<file path="src/rtl/univ_shift_reg_pkg.sv">
// Shared types for the universal shift register: operation codes and burst FSM states.
package univ_shift_pkg;

  typedef enum logic [2:0] {
    OP_HOLD  = 3'd0,
    OP_SL    = 3'd1,
    OP_SR    = 3'd2,
    OP_ROL   = 3'd3,
    OP_ROR   = 3'd4,
    OP_LOAD  = 3'd5,
    OP_CLEAR = 3'd6,
    OP_ASR   = 3'd7
  } op_t;

  typedef enum logic {
    S_IDLE = 1'b0,
    S_RUN  = 1'b1
  } state_t;

endpackage

</file>
<file path="src/rtl/univ_shift_reg_if.sv">
// Command/status bundle of the universal shift register.
// Optional macro SHREG_PARITY_EN adds the registered parity status bit.
interface univ_shift_reg_if
  import univ_shift_pkg::*;
#(
  parameter int WIDTH = 8,
  parameter int CNT_W = $clog2(WIDTH) + 1
);
  op_t              op;
  logic             din;
  logic [WIDTH-1:0] pdin;
  logic             start;
  logic [CNT_W-1:0] count;
  logic [WIDTH-1:0] Q;
  logic             sout_l;
  logic             sout_r;
  logic             busy;
  logic             done;
`ifdef SHREG_PARITY_EN
  logic             parity;
`endif

  modport master (
    output op, din, pdin, start, count,
`ifdef SHREG_PARITY_EN
    input  parity,
`endif
    input  Q, sout_l, sout_r, busy, done
  );

  modport slave (
    input  op, din, pdin, start, count,
`ifdef SHREG_PARITY_EN
    output parity,
`endif
    output Q, sout_l, sout_r, busy, done
  );

endinterface

</file>
<file path="src/rtl/univ_shift_reg_shift_step.sv">
// Combinational next-value function of the shift register, shared by the
// streaming and burst paths.
module shift_step
  import univ_shift_pkg::*;
#(
  parameter int WIDTH = 8
) (
  input  logic [WIDTH-1:0] q,
  input  op_t              op,
  input  logic             din,
  input  logic [WIDTH-1:0] pdin,
  output logic [WIDTH-1:0] q_next
);

  // Select the next register value for the requested operation.
  always_comb begin
    q_next = q;
    case (op)
      OP_HOLD:  q_next = q;
      OP_SL:    q_next = {q[WIDTH-2:0], din};
      OP_SR:    q_next = {din, q[WIDTH-1:1]};
      OP_ROL:   q_next = {q[WIDTH-2:0], q[WIDTH-1]};
      OP_ROR:   q_next = {q[0], q[WIDTH-1:1]};
      OP_LOAD:  q_next = pdin;
      OP_CLEAR: q_next = '0;
      OP_ASR:   q_next = {q[WIDTH-1], q[WIDTH-1:1]};
      default:  q_next = q;
    endcase
  end

endmodule

</file>
<file path="src/rtl/univ_shift_reg.sv">
// Universal shift register with streaming mode and counted bursts (busy/done).
// Optional macro SHREG_PARITY_EN adds a registered parity output coherent with Q.
module univ_shift_reg
  import univ_shift_pkg::*;
#(
  parameter int WIDTH = 8,
  parameter int CNT_W = $clog2(WIDTH) + 1
) (
  input  logic            clk,
  input  logic            reset,
  univ_shift_reg_if.slave bus
);

  state_t           state_q;
  op_t              op_q;
  logic [CNT_W-1:0] remaining_q;
  logic [WIDTH-1:0] q_reg;
  logic             busy_q;
  logic             done_q;
  op_t              step_op;
  logic             apply_step;
  logic [WIDTH-1:0] q_step;
  logic [WIDTH-1:0] q_d;
`ifdef SHREG_PARITY_EN
  logic             parity_q;
`endif

  // A running burst uses its latched op; otherwise the live op is applied,
  // except for a zero-length burst, which leaves Q untouched.
  always_comb begin
    step_op    = (state_q == S_RUN) ? op_q : bus.op;
    apply_step = 1'b1;
    if (state_q == S_IDLE && bus.start && bus.count == '0)
      apply_step = 1'b0;
  end

  shift_step #(
    .WIDTH (WIDTH)
  ) u_step (
    .q      (q_reg),
    .op     (step_op),
    .din    (bus.din),
    .pdin   (bus.pdin),
    .q_next (q_step)
  );

  assign q_d = apply_step ? q_step : q_reg;

  // Register update plus burst FSM; reset aborts any burst without a done pulse.
  always_ff @(posedge clk) begin
    if (reset) begin
      q_reg       <= '0;
      state_q     <= S_IDLE;
      op_q        <= OP_HOLD;
      remaining_q <= '0;
      busy_q      <= 1'b0;
      done_q      <= 1'b0;
`ifdef SHREG_PARITY_EN
      parity_q    <= 1'b0;
`endif
    end else begin
      q_reg  <= q_d;
      done_q <= 1'b0;
`ifdef SHREG_PARITY_EN
      parity_q <= ^q_d;
`endif
      case (state_q)
        S_IDLE: begin
          if (bus.start) begin
            if (bus.count == '0) begin
              done_q <= 1'b1;
            end else begin
              op_q        <= bus.op;
              remaining_q <= bus.count - CNT_W'(1);
              if (bus.count == CNT_W'(1)) begin
                done_q <= 1'b1;
              end else begin
                state_q <= S_RUN;
                busy_q  <= 1'b1;
              end
            end
          end
        end
        S_RUN: begin
          remaining_q <= remaining_q - CNT_W'(1);
          if (remaining_q == CNT_W'(1)) begin
            done_q  <= 1'b1;
            busy_q  <= 1'b0;
            state_q <= S_IDLE;
          end
        end
        default: state_q <= S_IDLE;
      endcase
    end
  end

  assign bus.Q      = q_reg;
  assign bus.sout_l = q_reg[WIDTH-1];
  assign bus.sout_r = q_reg[0];
  assign bus.busy   = busy_q;
  assign bus.done   = done_q;
`ifdef SHREG_PARITY_EN
  assign bus.parity = parity_q;
`endif

endmodule

</file>
<file path="src/flat_wrapper.sv">
// flat-port wrapper written by rule: the top's interface ports become plain ports
module univ_shift_reg_flat import univ_shift_pkg::*;
#(
  parameter int WIDTH = 8,
  parameter int CNT_W = $clog2(WIDTH) + 1
)
  (clk, reset, bus_op, bus_din, bus_pdin, bus_start, bus_count, bus_Q, bus_sout_l, bus_sout_r, bus_busy, bus_done);
  univ_shift_reg_if #(.WIDTH(WIDTH), .CNT_W(CNT_W)) bus_i ();
  input  logic clk;
  input  logic reset;
  input wire logic [$bits(bus_i.op)-1:0] bus_op;
  input wire logic [$bits(bus_i.din)-1:0] bus_din;
  input wire logic [$bits(bus_i.pdin)-1:0] bus_pdin;
  input wire logic [$bits(bus_i.start)-1:0] bus_start;
  input wire logic [$bits(bus_i.count)-1:0] bus_count;
  output wire logic [$bits(bus_i.Q)-1:0] bus_Q;
  output wire logic [$bits(bus_i.sout_l)-1:0] bus_sout_l;
  output wire logic [$bits(bus_i.sout_r)-1:0] bus_sout_r;
  output wire logic [$bits(bus_i.busy)-1:0] bus_busy;
  output wire logic [$bits(bus_i.done)-1:0] bus_done;
  assign bus_i.op = bus_op;
  assign bus_i.din = bus_din;
  assign bus_i.pdin = bus_pdin;
  assign bus_i.start = bus_start;
  assign bus_i.count = bus_count;
  assign bus_Q = bus_i.Q;
  assign bus_sout_l = bus_i.sout_l;
  assign bus_sout_r = bus_i.sout_r;
  assign bus_busy = bus_i.busy;
  assign bus_done = bus_i.done;
  univ_shift_reg #(.WIDTH(WIDTH), .CNT_W(CNT_W)) u_core (.clk(clk), .reset(reset), .bus(bus_i));
endmodule
</file>
<file path="config.mk">
export PLATFORM = asap7
export DESIGN_NAME = univ_shift_reg_flat
export DESIGN_NICKNAME = d
export VERILOG_FILES = /design/src/rtl/univ_shift_reg_pkg.sv /design/src/rtl/univ_shift_reg_if.sv /design/src/rtl/univ_shift_reg_shift_step.sv /design/src/rtl/univ_shift_reg.sv /design/src/flat_wrapper.sv
export SDC_FILE = /design/constraint.sdc
export NUM_CORES = 1
export LEC_CHECK = 0
export BUFFER_PORTS_ARGS = -buffer_cell BUFx2_ASAP7_75t_R
export CAP_MARGIN = 20
export CORE_ASPECT_RATIO = 1.5
export CORE_MARGIN = 1.2
export CORE_UTILIZATION = 25
export CORNER = WC
export DETAILED_ROUTE_END_ITERATION = 6
export GPL_TIMING_DRIVEN = 0
export HOLD_SLACK_MARGIN = 2.0
export PLACE_DENSITY_LB_ADDON = 0.2
export SLEW_MARGIN = 0
export SYNTH_ARGS = -nofsm -noshare
export SYNTH_HDL_FRONTEND = slang
export SYNTH_SLANG_ARGS = --single-unit
export TNS_END_PERCENT = 1
</file>
<file path="constraint.sdc">
# times in ps, capacitances in fF
create_clock -name clk -period 463 [get_ports clk]
set_input_delay 46.3 -clock clk [delete_from_list [all_inputs] [get_ports clk]]
set_output_delay 46.3 -clock clk [all_outputs]
set_load 5 [all_outputs]
</file>
==> results of run 1 <==
[sequential cells by signal (all words and copies together) (netlist names)]
signal / cells
u_core.bus.busy: 1
u_core.state_q: 1
u_core.bus.done: 1
u_core.bus.Q: 8
u_core.op_q: 3
u_core.remaining_q: 4
[power by group]
group / internal [mW] / leakage (nW) / total [mW] / switching, mW
Sequential: 0.0428 / 49.6 / 0.0472 / 0.00438
Clock: 0.00828 / 4.71 / 0.0207 / 0.0125
Combinational: 0.0253 / 200 / 0.0525 / 0.0271
[kinds of logic after synthesis]
| logic type | count (synthesis) | share of synthesized area |
|---|---|---|
| buf+inv | 32 | 0.110 |
| simple gates | 48 | 0.250 |
| flops | 18 | 0.283 |
| compound gates | 46 | 0.315 |
| xor+xnor | 5 | 0.0432 |
[metal layers]
layer	share of wire	GRT usage	up-vias	routed length [um]
M7	0	0	-	0
M6	0	0	0	0
M5	0.042	0.0158	0	17
M4	0.059	0.0144	16	24
M3	0.51	0.0902	56	208
M2	0.38	0.0830	771	153
M1	-	-	590	-
[cell type report]
class                   count  area, sq um
plain buffers              12         1.14
fillers                   382         48.2
inverters                  20        0.904
well taps                  76         2.22
flip-flops and latches     18         5.25
multi-input cells          99         11.3
clock buffers               4        0.335
repair buffers             30         2.19
[worst max-delay path, stage by stage, from the launching register on]
cell and delay [ps]:
DFFHQNx1 110, INVx3 29, BUFx12f 33, NAND2x2 17
NAND2x1 63, AND5x1 77, OR4x1 27, OA211x2 40
BUFx6f 23
[final timing paths]
| kind | to | cells after the start |
|---|---|---|
| setup reg to reg | u_core.bus.Q[7] | 8 |
| setup / recovery | u_core.bus.Q[7] | 8 |
| hold reg to reg | u_core.bus.busy | 2 |
| hold / removal | u_core.bus.Q[0] | 3 |
[cells in the mapped netlist, types with 3 or more instances]
cell      count  share of area
OA211x2      11          0.069
AND2x2        4          0.019
OR2x2         8          0.038
AND4x1        3          0.016
AOI22x1       3          0.024
NAND2x1      14          0.066
XNOR2x2       5          0.043
DFFHQNx1     18           0.28
BUFx2        10          0.039
AO221x1       3          0.024
OR4x1         6          0.033
AOI21x1       6          0.038
INVx1        19          0.045
OA21x2        7          0.038
NOR2x1        4          0.019
AOI221x1      6          0.066
AND3x1        3          0.014
AO21x1        7          0.033
[metrics by stage]
| stage | setup WS, ps | instance area [sq um] | instances |
|---|---|---|---|
| final | 27.5 | 23.3 | 259 |
| after global routing | 12.5 | 23.3 | 259 |
| after CTS | 22.7 | 23.3 | 259 |
| after detailed placement | 25.7 | 23.0 | 255 |
| after global placement | 25.4 | 23.0 | 255 |
| after floorplan | 58.2 | 18.6 | 149 |
==> results.sh, run 1 <==
export IMPL_power_density_nw_per_um2=5170
export IMPL_path_clk_slew_ps=56
export IMPL_num_vias=1433
export IMPL_r2r_setup_slack_ps=28
export IMPL_synth_ff_type="DFFHQNx1"
export IMPL_portBuffers=30
export IMPL_post_route_util=0.326
export IMPL_cts_buffers=3
export IMPL_ys_seq_elements=18
export IMPL_min_period_ps=435
export IMPL_grt_overflow=0
export IMPL_fin_tns_setup_ps=0
export IMPL_post_cts_setup_buffers=0
export IMPL_ys_warn_count=1
export IMPL_layout_area_overhead_vs_synth_pct=25.5
export IMPL_async_reset_ff_frac=0
export IMPL_rsz0062_at_grt="no"
export IMPL_worstSetupStartpoint="u_core.state_q"
export IMPL_postSynthCellCount=149
export IMPL_rows=38
export IMPL_fin_skew_ps=7.53
export IMPL_period_share=0.941
export IMPL_power_leakage_nw=255
export IMPL_status="finished clean"
export IMPL_synth_avg_cell_area_sq_um=0.125
export IMPL_worstSkewPairLatency_ps=70
export IMPL_r2r_start="u_core.state_q"
export IMPL_holdBufCountCts=0
export IMPL_via_per_inst=5.53
export IMPL_cap_violations=0
export IMPL_start_util=0.260
export IMPL_ys_seq_area_frac=0.283
export IMPL_place_gp_congestion=0.513
export IMPL_wirelength_um=404
export IMPL_ioPinCount=31
export IMPL_ys_types=30
export IMPL_initialDrtViolationCount=21
export IMPL_die_width_um=9.44
export IMPL_antenna_cells=0
export IMPL_layout_commonest_cell="BUFx2"
export IMPL_cts_htree_levels=1
export IMPL_ant_nets=0
export IMPL_holdWs_ps=7.90
export IMPL_clock_fmax_mhz=2300
export IMPL_setup_viol=0
export IMPL_min_path_type="input pin to flop"
export IMPL_cts_tree="built"
export IMPL_worstPathRequired_ps=518
export IMPL_cts_sinks=18
export IMPL_grt_pass1_vias=1371
export IMPL_clockRootBuffer="BUFx2"
export IMPL_grt_max_degree=11
export IMPL_wl_per_cell_um=1.56
export IMPL_crit_type="flop to flop"
export IMPL_hold_violations=0
export IMPL_layout_drive_gt1_share=0.475
export IMPL_firstDrtPassIters=4
export IMPL_netlist_area_sq_um=18.6
export IMPL_hp_start="reset"
export IMPL_vdd_drop_max_mv=0.894
export IMPL_core_area_sq_um=71.5
export IMPL_dieArea_sq_um=122
export IMPL_final_max_slew_viol_count=0
export IMPL_p_total_mw=0.120
export IMPL_slew_headroom=0.622
export IMPL_drc=0
export IMPL_worst_slew_pin_slew_ps=121
export IMPL_fin_nets=203
export IMPL_cts_max_path_buffers=2
export IMPL_cp_end_kind="flop"
export IMPL_syn_num_nets=168
export IMPL_fp_dieH_um=13.0
export IMPL_layout_common_cells="BUFx2 (43), INVx1 (19), DFFHQNx1 (18)"
export IMPL_cp_max_fo=10
export IMPL_grt_pass1_wl_um=656
export IMPL_startpoint_type="flop"
export IMPL_grt_usage=0.0420
export IMPL_dp_hpwl_um=322
export IMPL_critPathArrivalTime_ps=491
export IMPL_cts_resized=0
Note: power is estimated with default switching activity, not from simulation.
==> run 2, diff against run 1 <==
--- a/config.mk
+++ b/config.mk
@@ -15,7 +15,7 @@
 export GPL_TIMING_DRIVEN = 0
 export HOLD_SLACK_MARGIN = 2.0
 export PLACE_DENSITY_LB_ADDON = 0.2
-export SLEW_MARGIN = 0
+export RECOVER_POWER = 100
 export SYNTH_ARGS = -nofsm -noshare
 export SYNTH_HDL_FRONTEND = slang
 export SYNTH_SLANG_ARGS = --single-unit
==> run 2 against run 1 <==
  * Design area fell by 0.50%
  * Combinational power fell by 1%
  * Sequential power barely moved
  * Count of clock-buffer cells in the layout did not move
  * Critical path depth did not move
  * Die area did not move
  * Worst setup slack got worse by 0.35 ps
  * Hold slack improved by 0.36 ps
  * Clock power barely moved
  * Register-to-register slack barely moved
  * Largest cell class unchanged
==> results.sh, run 2 (synthesized netlist as in run 1, its figures left out) <==
export IMPL_portBuffers=30
export IMPL_cts_tree="built"
export IMPL_grt_pass1_vias=1371
export IMPL_fin_skew_ps=7.72
export IMPL_firstDrtPassIters=4
export IMPL_fin_area_sq_um=23.2
export IMPL_start_util=0.260
export IMPL_clockRootBuffer="BUFx2"
export IMPL_via_per_inst=5.54
export IMPL_critPathArrivalTime_ps=511
export IMPL_hold_end="u_core.bus.Q[0]"
export IMPL_ioPinCount=31
export IMPL_cp_end_kind="flop"
export IMPL_vdd_drop_max_mv=0.894
export IMPL_rsz0062_at_grt="no"
export IMPL_rows=38
export IMPL_crit_type="flop to flop"
export IMPL_path_clk_slew_ps=56
export IMPL_multi_input_area_sq_um=11.2
export IMPL_cts_max_path_buffers=2
export IMPL_core_area_sq_um=71.5
export IMPL_status="finished clean"
export IMPL_grt_overflow=0
export IMPL_r2r_start="u_core.state_q"
export IMPL_num_vias=1434
export IMPL_cts_resized=0
export IMPL_placed_area_sq_um=23.0
export IMPL_ant_nets=0
export IMPL_fin_nets=203
export IMPL_clock_fmax_mhz=2290
export IMPL_hold_violations=0
export IMPL_worstSkewPairLatency_ps=70
export IMPL_wirelength_um=405
export IMPL_startpoint_type="flop"
export IMPL_place_gp_congestion=0.513
export IMPL_dieArea_sq_um=122
export IMPL_nFillCells=382
export IMPL_cts_buffers=3
export IMPL_antenna_cells=0
export IMPL_fin_tns_setup_ps=0
export IMPL_worstPathRequired_ps=538
export IMPL_grt_pass1_wl_um=656
export IMPL_post_cts_setup_buffers=0
export IMPL_final_max_slew_viol_count=0
export IMPL_fp_dieH_um=13.0
export IMPL_setup_viol=0
export IMPL_regArea_sq_um=5.25
export IMPL_grt_usage=0.0420
export IMPL_period_share=0.941
export IMPL_worst_slew_pin_slew_ps=121
export IMPL_layout_area_overhead_vs_synth_pct=24.9
export IMPL_power_density_nw_per_um2=5170
export IMPL_cts_htree_levels=1
export IMPL_initialDrtViolationCount=21
export IMPL_min_path_cells=3
export IMPL_dp_hpwl_um=322
export IMPL_cp_max_fo=10
export IMPL_layout_drive_gt1_share=0.475
export IMPL_r2r_setup_slack_ps=27
export IMPL_die_width_um=9.44
export IMPL_min_path_type="input pin to flop"
export IMPL_drc=0
export IMPL_r2r_end="u_core.bus.Q[7]"
export IMPL_cts_sinks=18
export IMPL_layout_commonest_cell="BUFx2"
export IMPL_power_leakage_nw=251
export IMPL_grt_max_degree=11
export IMPL_wl_per_cell_um=1.56
export IMPL_largest_register_ffs=8
export IMPL_holdBufCountCts=0
export IMPL_min_period_ps=436
export IMPL_cap_violations=0
export IMPL_r2r_cells=8
export IMPL_slew_headroom=0.620
export IMPL_layout_common_cells="BUFx2 (43), INVx1 (19), DFFHQNx1 (18)"
export IMPL_hp_start="reset"
[run 2: cell types whose count changed in the layout (fill, tap and decap cells not counted)]
cell,delta
OR2x6,-1
OR2x2,+1
BUFx6f,-1
BUFx4f,+1
[run 2: metrics by stage]
step / util / setup slack (ps) / cells / hold WS, ps / power, mW
floorplan: - / 58.2 / 149 / 59.5 / 0.0911
finish: 0.325 / 27.2 / 259 / 8.26 / 0.120
global route: 0.325 / 9.22 / 259 / 6.49 / 0.125
detailed placement: 0.322 / 25.7 / 255 / 95.6 / 0.102
CTS: 0.326 / 22.7 / 259 / 8.96 / 0.121
global placement: 0.322 / 25.4 / 255 / 95.3 / 0.102
[run 2: worst max-delay path, cell delays in order, from the launching register on]
cell,delay (ps)
DFFHQNx1,109
INVx3,27
BUFx12f,34
OR2x2,45
NAND2x1,46
AOI21x1,55
AO21x1,43
OA211x2,54
BUFx4f,28
[run 2: final cells by class]
type | count | share of cell area
repair buffers | 30 | 0.0943
inverters | 20 | 0.0390
flip-flops and latches | 18 | 0.226
multi-input cells | 99 | 0.483
plain buffers | 12 | 0.0478
clock buffers | 4 | 0.0145
well taps | 76 | 0.0955
[run 2: routing by layer]
metal | global-route usage | vias up | routed length [um]
M1 | - | 590 | -
M7 | 0 | - | 0
M3 | 0.0902 | 59 | 211
M4 | 0.0144 | 16 | 24
M5 | 0.0158 | 0 | 17
M6 | 0 | 0 | 0
M2 | 0.0830 | 769 | 151
[run 2: where the power goes]
part           leakage (nW)  switching (mW)  total [mW]  internal [mW]
logic                   197          0.0270      0.0520         0.0248
clock network          4.71          0.0123      0.0206        0.00828
registers              49.6         0.00438      0.0472         0.0428
[run 2: worst max path at each step]
stage | end | from | slack, ps
after floorplan | u_core.bus.Q[7] | u_core.state_q | 58
after global placement | u_core.bus.Q[7] | u_core.state_q | 25
after detailed placement | u_core.bus.Q[7] | u_core.state_q | 26
after CTS | u_core.bus.Q[7] | u_core.state_q | 23
after global routing | u_core.bus.Q[1] | u_core.state_q | 9
final | u_core.bus.Q[7] | u_core.state_q | 27
==> run 3, diff against run 2 <==
--- a/config.mk
+++ b/config.mk
@@ -5,13 +5,13 @@
 export SDC_FILE = /design/constraint.sdc
 export NUM_CORES = 1
 export LEC_CHECK = 0
-export BUFFER_PORTS_ARGS = -buffer_cell BUFx2_ASAP7_75t_R
 export CAP_MARGIN = 20
 export CORE_ASPECT_RATIO = 1.5
 export CORE_MARGIN = 1.2
 export CORE_UTILIZATION = 25
 export CORNER = WC
 export DETAILED_ROUTE_END_ITERATION = 6
+export DONT_BUFFER_PORTS = 1
 export GPL_TIMING_DRIVEN = 0
 export HOLD_SLACK_MARGIN = 2.0
 export PLACE_DENSITY_LB_ADDON = 0.2
==> run 3 against run 2 <==
  * Final cell count fell by 11%
  * Sequential power barely moved
  * Global-route usage fell by 0.094 points
  * Clock skew fell by 1.9 ps
==> results.sh, run 3 (synthesized netlist as in run 1, its figures left out) <==
export IMPL_grt_usage=0.0411
export IMPL_cp_max_fo=8
export IMPL_layout_commonest_cell="INVx1"
export IMPL_hold_violations=0
export IMPL_holdWs_ps=9.05
export IMPL_fin_tns_setup_ps=0
export IMPL_vdd_drop_max_mv=1.06
export IMPL_fp_dieH_um=13.0
export IMPL_crit_type="flop to flop"
export IMPL_wirelength_um=407
export IMPL_min_path_type="input pin to flop"
export IMPL_min_period_ps=437
export IMPL_die_width_um=9.44
export IMPL_critPathArrivalTime_ps=513
export IMPL_setup_viol=0
export IMPL_cap_violations=0
export IMPL_num_vias=1309
export IMPL_period_share=0.945
export IMPL_cp_end_kind="flop"
export IMPL_post_route_util=0.297
export IMPL_fin_skew_ps=5.77
export IMPL_switching_share=0.367
export IMPL_cpMaxStageDelayCell="DFFHQNx1"
export IMPL_crit_chain="INVx3 > NAND2x1 > AO221x1 > BUFx2 > NOR2x1 > OR4x1 > OA211x2 > BUFx2"
export IMPL_r2r_setup_slack_ps=26
export IMPL_power_leakage_nw=216
export IMPL_core_area_sq_um=71.5
export IMPL_path_clk_slew_ps=52
export IMPL_worst_path_buf_inv=3
export IMPL_antenna_cells=0
export IMPL_worst_slew_pin_slew_ps=126
export IMPL_wl_per_cell_um=1.76
export IMPL_portBuffers=0
export IMPL_layout_drive_gt1_share=0.381
export IMPL_p_switching_mw=0.0419
export IMPL_grt_overflow=0
export IMPL_p_clk_frac=0.178
export IMPL_final_max_slew_viol_count=0
export IMPL_drc=0
export IMPL_place_gp_congestion=0.561
export IMPL_ant_nets=0
export IMPL_grt_pass1_wl_um=630
export IMPL_hold_end="u_core.bus.Q[0]"
export IMPL_cts_resized=0
export IMPL_cts_htree_levels=1
export IMPL_min_path_cells=3
export IMPL_cts_max_path_buffers=2
export IMPL_worstSkewPairLatency_ps=68
export IMPL_largest_register_ffs=8
export IMPL_worst_path_most_repeated_cell="BUFx2"
export IMPL_seq_power_share=0.413
export IMPL_dp_hpwl_um=330
export IMPL_layout_area_overhead_vs_synth_pct=14.1
export IMPL_startpoint_type="flop"
export IMPL_rows=38
export IMPL_cts_tree="built"
export IMPL_clock_fmax_mhz=2290
export IMPL_worstPathRequired_ps=538
export IMPL_cts_buffers=3
export IMPL_slew_headroom=0.605
export IMPL_wl_m4_um=37
export IMPL_critPathTopFamily="simple AND/OR/NAND/NOR gates"
export IMPL_start_util=0.260
export IMPL_r2r_cells=8
export IMPL_initialDrtViolationCount=39
export IMPL_m3_length_um=206
export IMPL_power_density_nw_per_um2=5390
export IMPL_pwr_share_comb=0.408
export IMPL_firstDrtPassIters=3
export IMPL_fin_nets=175
export IMPL_dieArea_sq_um=122
export IMPL_cts_sinks=18
export IMPL_r2r_end="u_core.bus.Q[7]"
export IMPL_layout_common_cells="INVx1 (19), DFFHQNx1 (18), BUFx2 (16)"
export IMPL_rsz0062_at_grt="no"
export IMPL_grt_max_degree=11
export IMPL_cpPeakStageDelay_ps=108
export IMPL_status="finished clean"
export IMPL_nFillCells=366
export IMPL_clockRootBuffer="BUFx2"
export IMPL_via_per_inst=5.67
export IMPL_drt_m2_wl_um=145
export IMPL_hp_start="bus_pdin[0]"
export IMPL_r2r_start="u_core.state_q"
export IMPL_grt_pass1_vias=1299
export IMPL_intPower_mw=0.0721
export IMPL_ioPinCount=31
-- run 3: changes by cell type in the layout (fill, tap and decap cells not counted) --
cell and change:
BUFx2 -27, BUFx4f -1, OR2x2 -1, OR2x6 +1
-- run 3: final cells by class --
cell class	count	area (sq um)	share of cell area
multi-input cells	99	11.3	0.532
well taps	76	2.22	0.105
clock buffers	4	0.335	0.0158
repair buffers	2	0.146	0.00688
inverters	20	0.904	0.0426
flip-flops and latches	18	5.25	0.248
plain buffers	12	1.06	0.0502
-- run 3: routing by layer --
metal | part of all wire | global-route usage | up-vias
M1 | - | - | 534
M2 | 0.36 | 0.0766 | 695
M3 | 0.51 | 0.0894 | 65
M4 | 0.091 | 0.0174 | 15
M5 | 0.044 | 0.0154 | 0
M6 | 0 | 0 | 0
M7 | 0 | 0 | -
-- run 3: how the worst max path moves through the flow --
| stage | start | endpoint | slack (ps) | cells past startpoint |
|---|---|---|---|---|
| floorplan | u_core.state_q | u_core.bus.Q[7] | 58 | 8 |
| global placement | u_core.state_q | u_core.bus.Q[7] | 30 | 8 |
| detailed placement | u_core.state_q | u_core.bus.Q[7] | 27 | 8 |
| CTS | u_core.state_q | u_core.bus.Q[7] | 26 | 8 |
| global route | u_core.state_q | u_core.bus.Q[2] | 9 | 7 |
| finish | u_core.state_q | u_core.bus.Q[7] | 26 | 8 |
-- run 3: power by group through the flow --
stage	Sequential [mW]	Clock [mW]	Combinational, mW
3_5_place_dp	0.0488	0	0.0471
6_report	0.0472	0.0204	0.0466
2_1_floorplan	0.0480	0	0.0430
3_3_place_gp	0.0487	0	0.0469
5_1_grt	0.0476	0.0224	0.0489
4_1_cts	0.0472	0.0211	0.0474
-- run 3: worst register-to-register path, delay by kind of cell (launching register included) --
family	cells	stage delay, ps
DFF	1	108
AOI/OAI and AO/OA	2	101
buffers and inverters	3	101
and+or+nand+nor	3	134
-- run 3: what timing repair did --
action | CTS | global route
hold buffers | 1 | 1
setup endpoints to repair | 0 | 0
setup buffers | 0 | 0
hold endpoints to repair | 1 | 1
-- run 3: per-stage QoR --
stage / setup WS, ps / area [sq um] / instances / power, mW
finish: 25.6 / 21.2 / 231 / 0.114
global route: 8.66 / 21.2 / 231 / 0.119
CTS: 26.0 / 21.2 / 230 / 0.116
detailed placement: 26.5 / 20.8 / 225 / 0.0959
global placement: 29.9 / 20.8 / 225 / 0.0955
floorplan: 58.2 / 18.6 / 149 / 0.0911
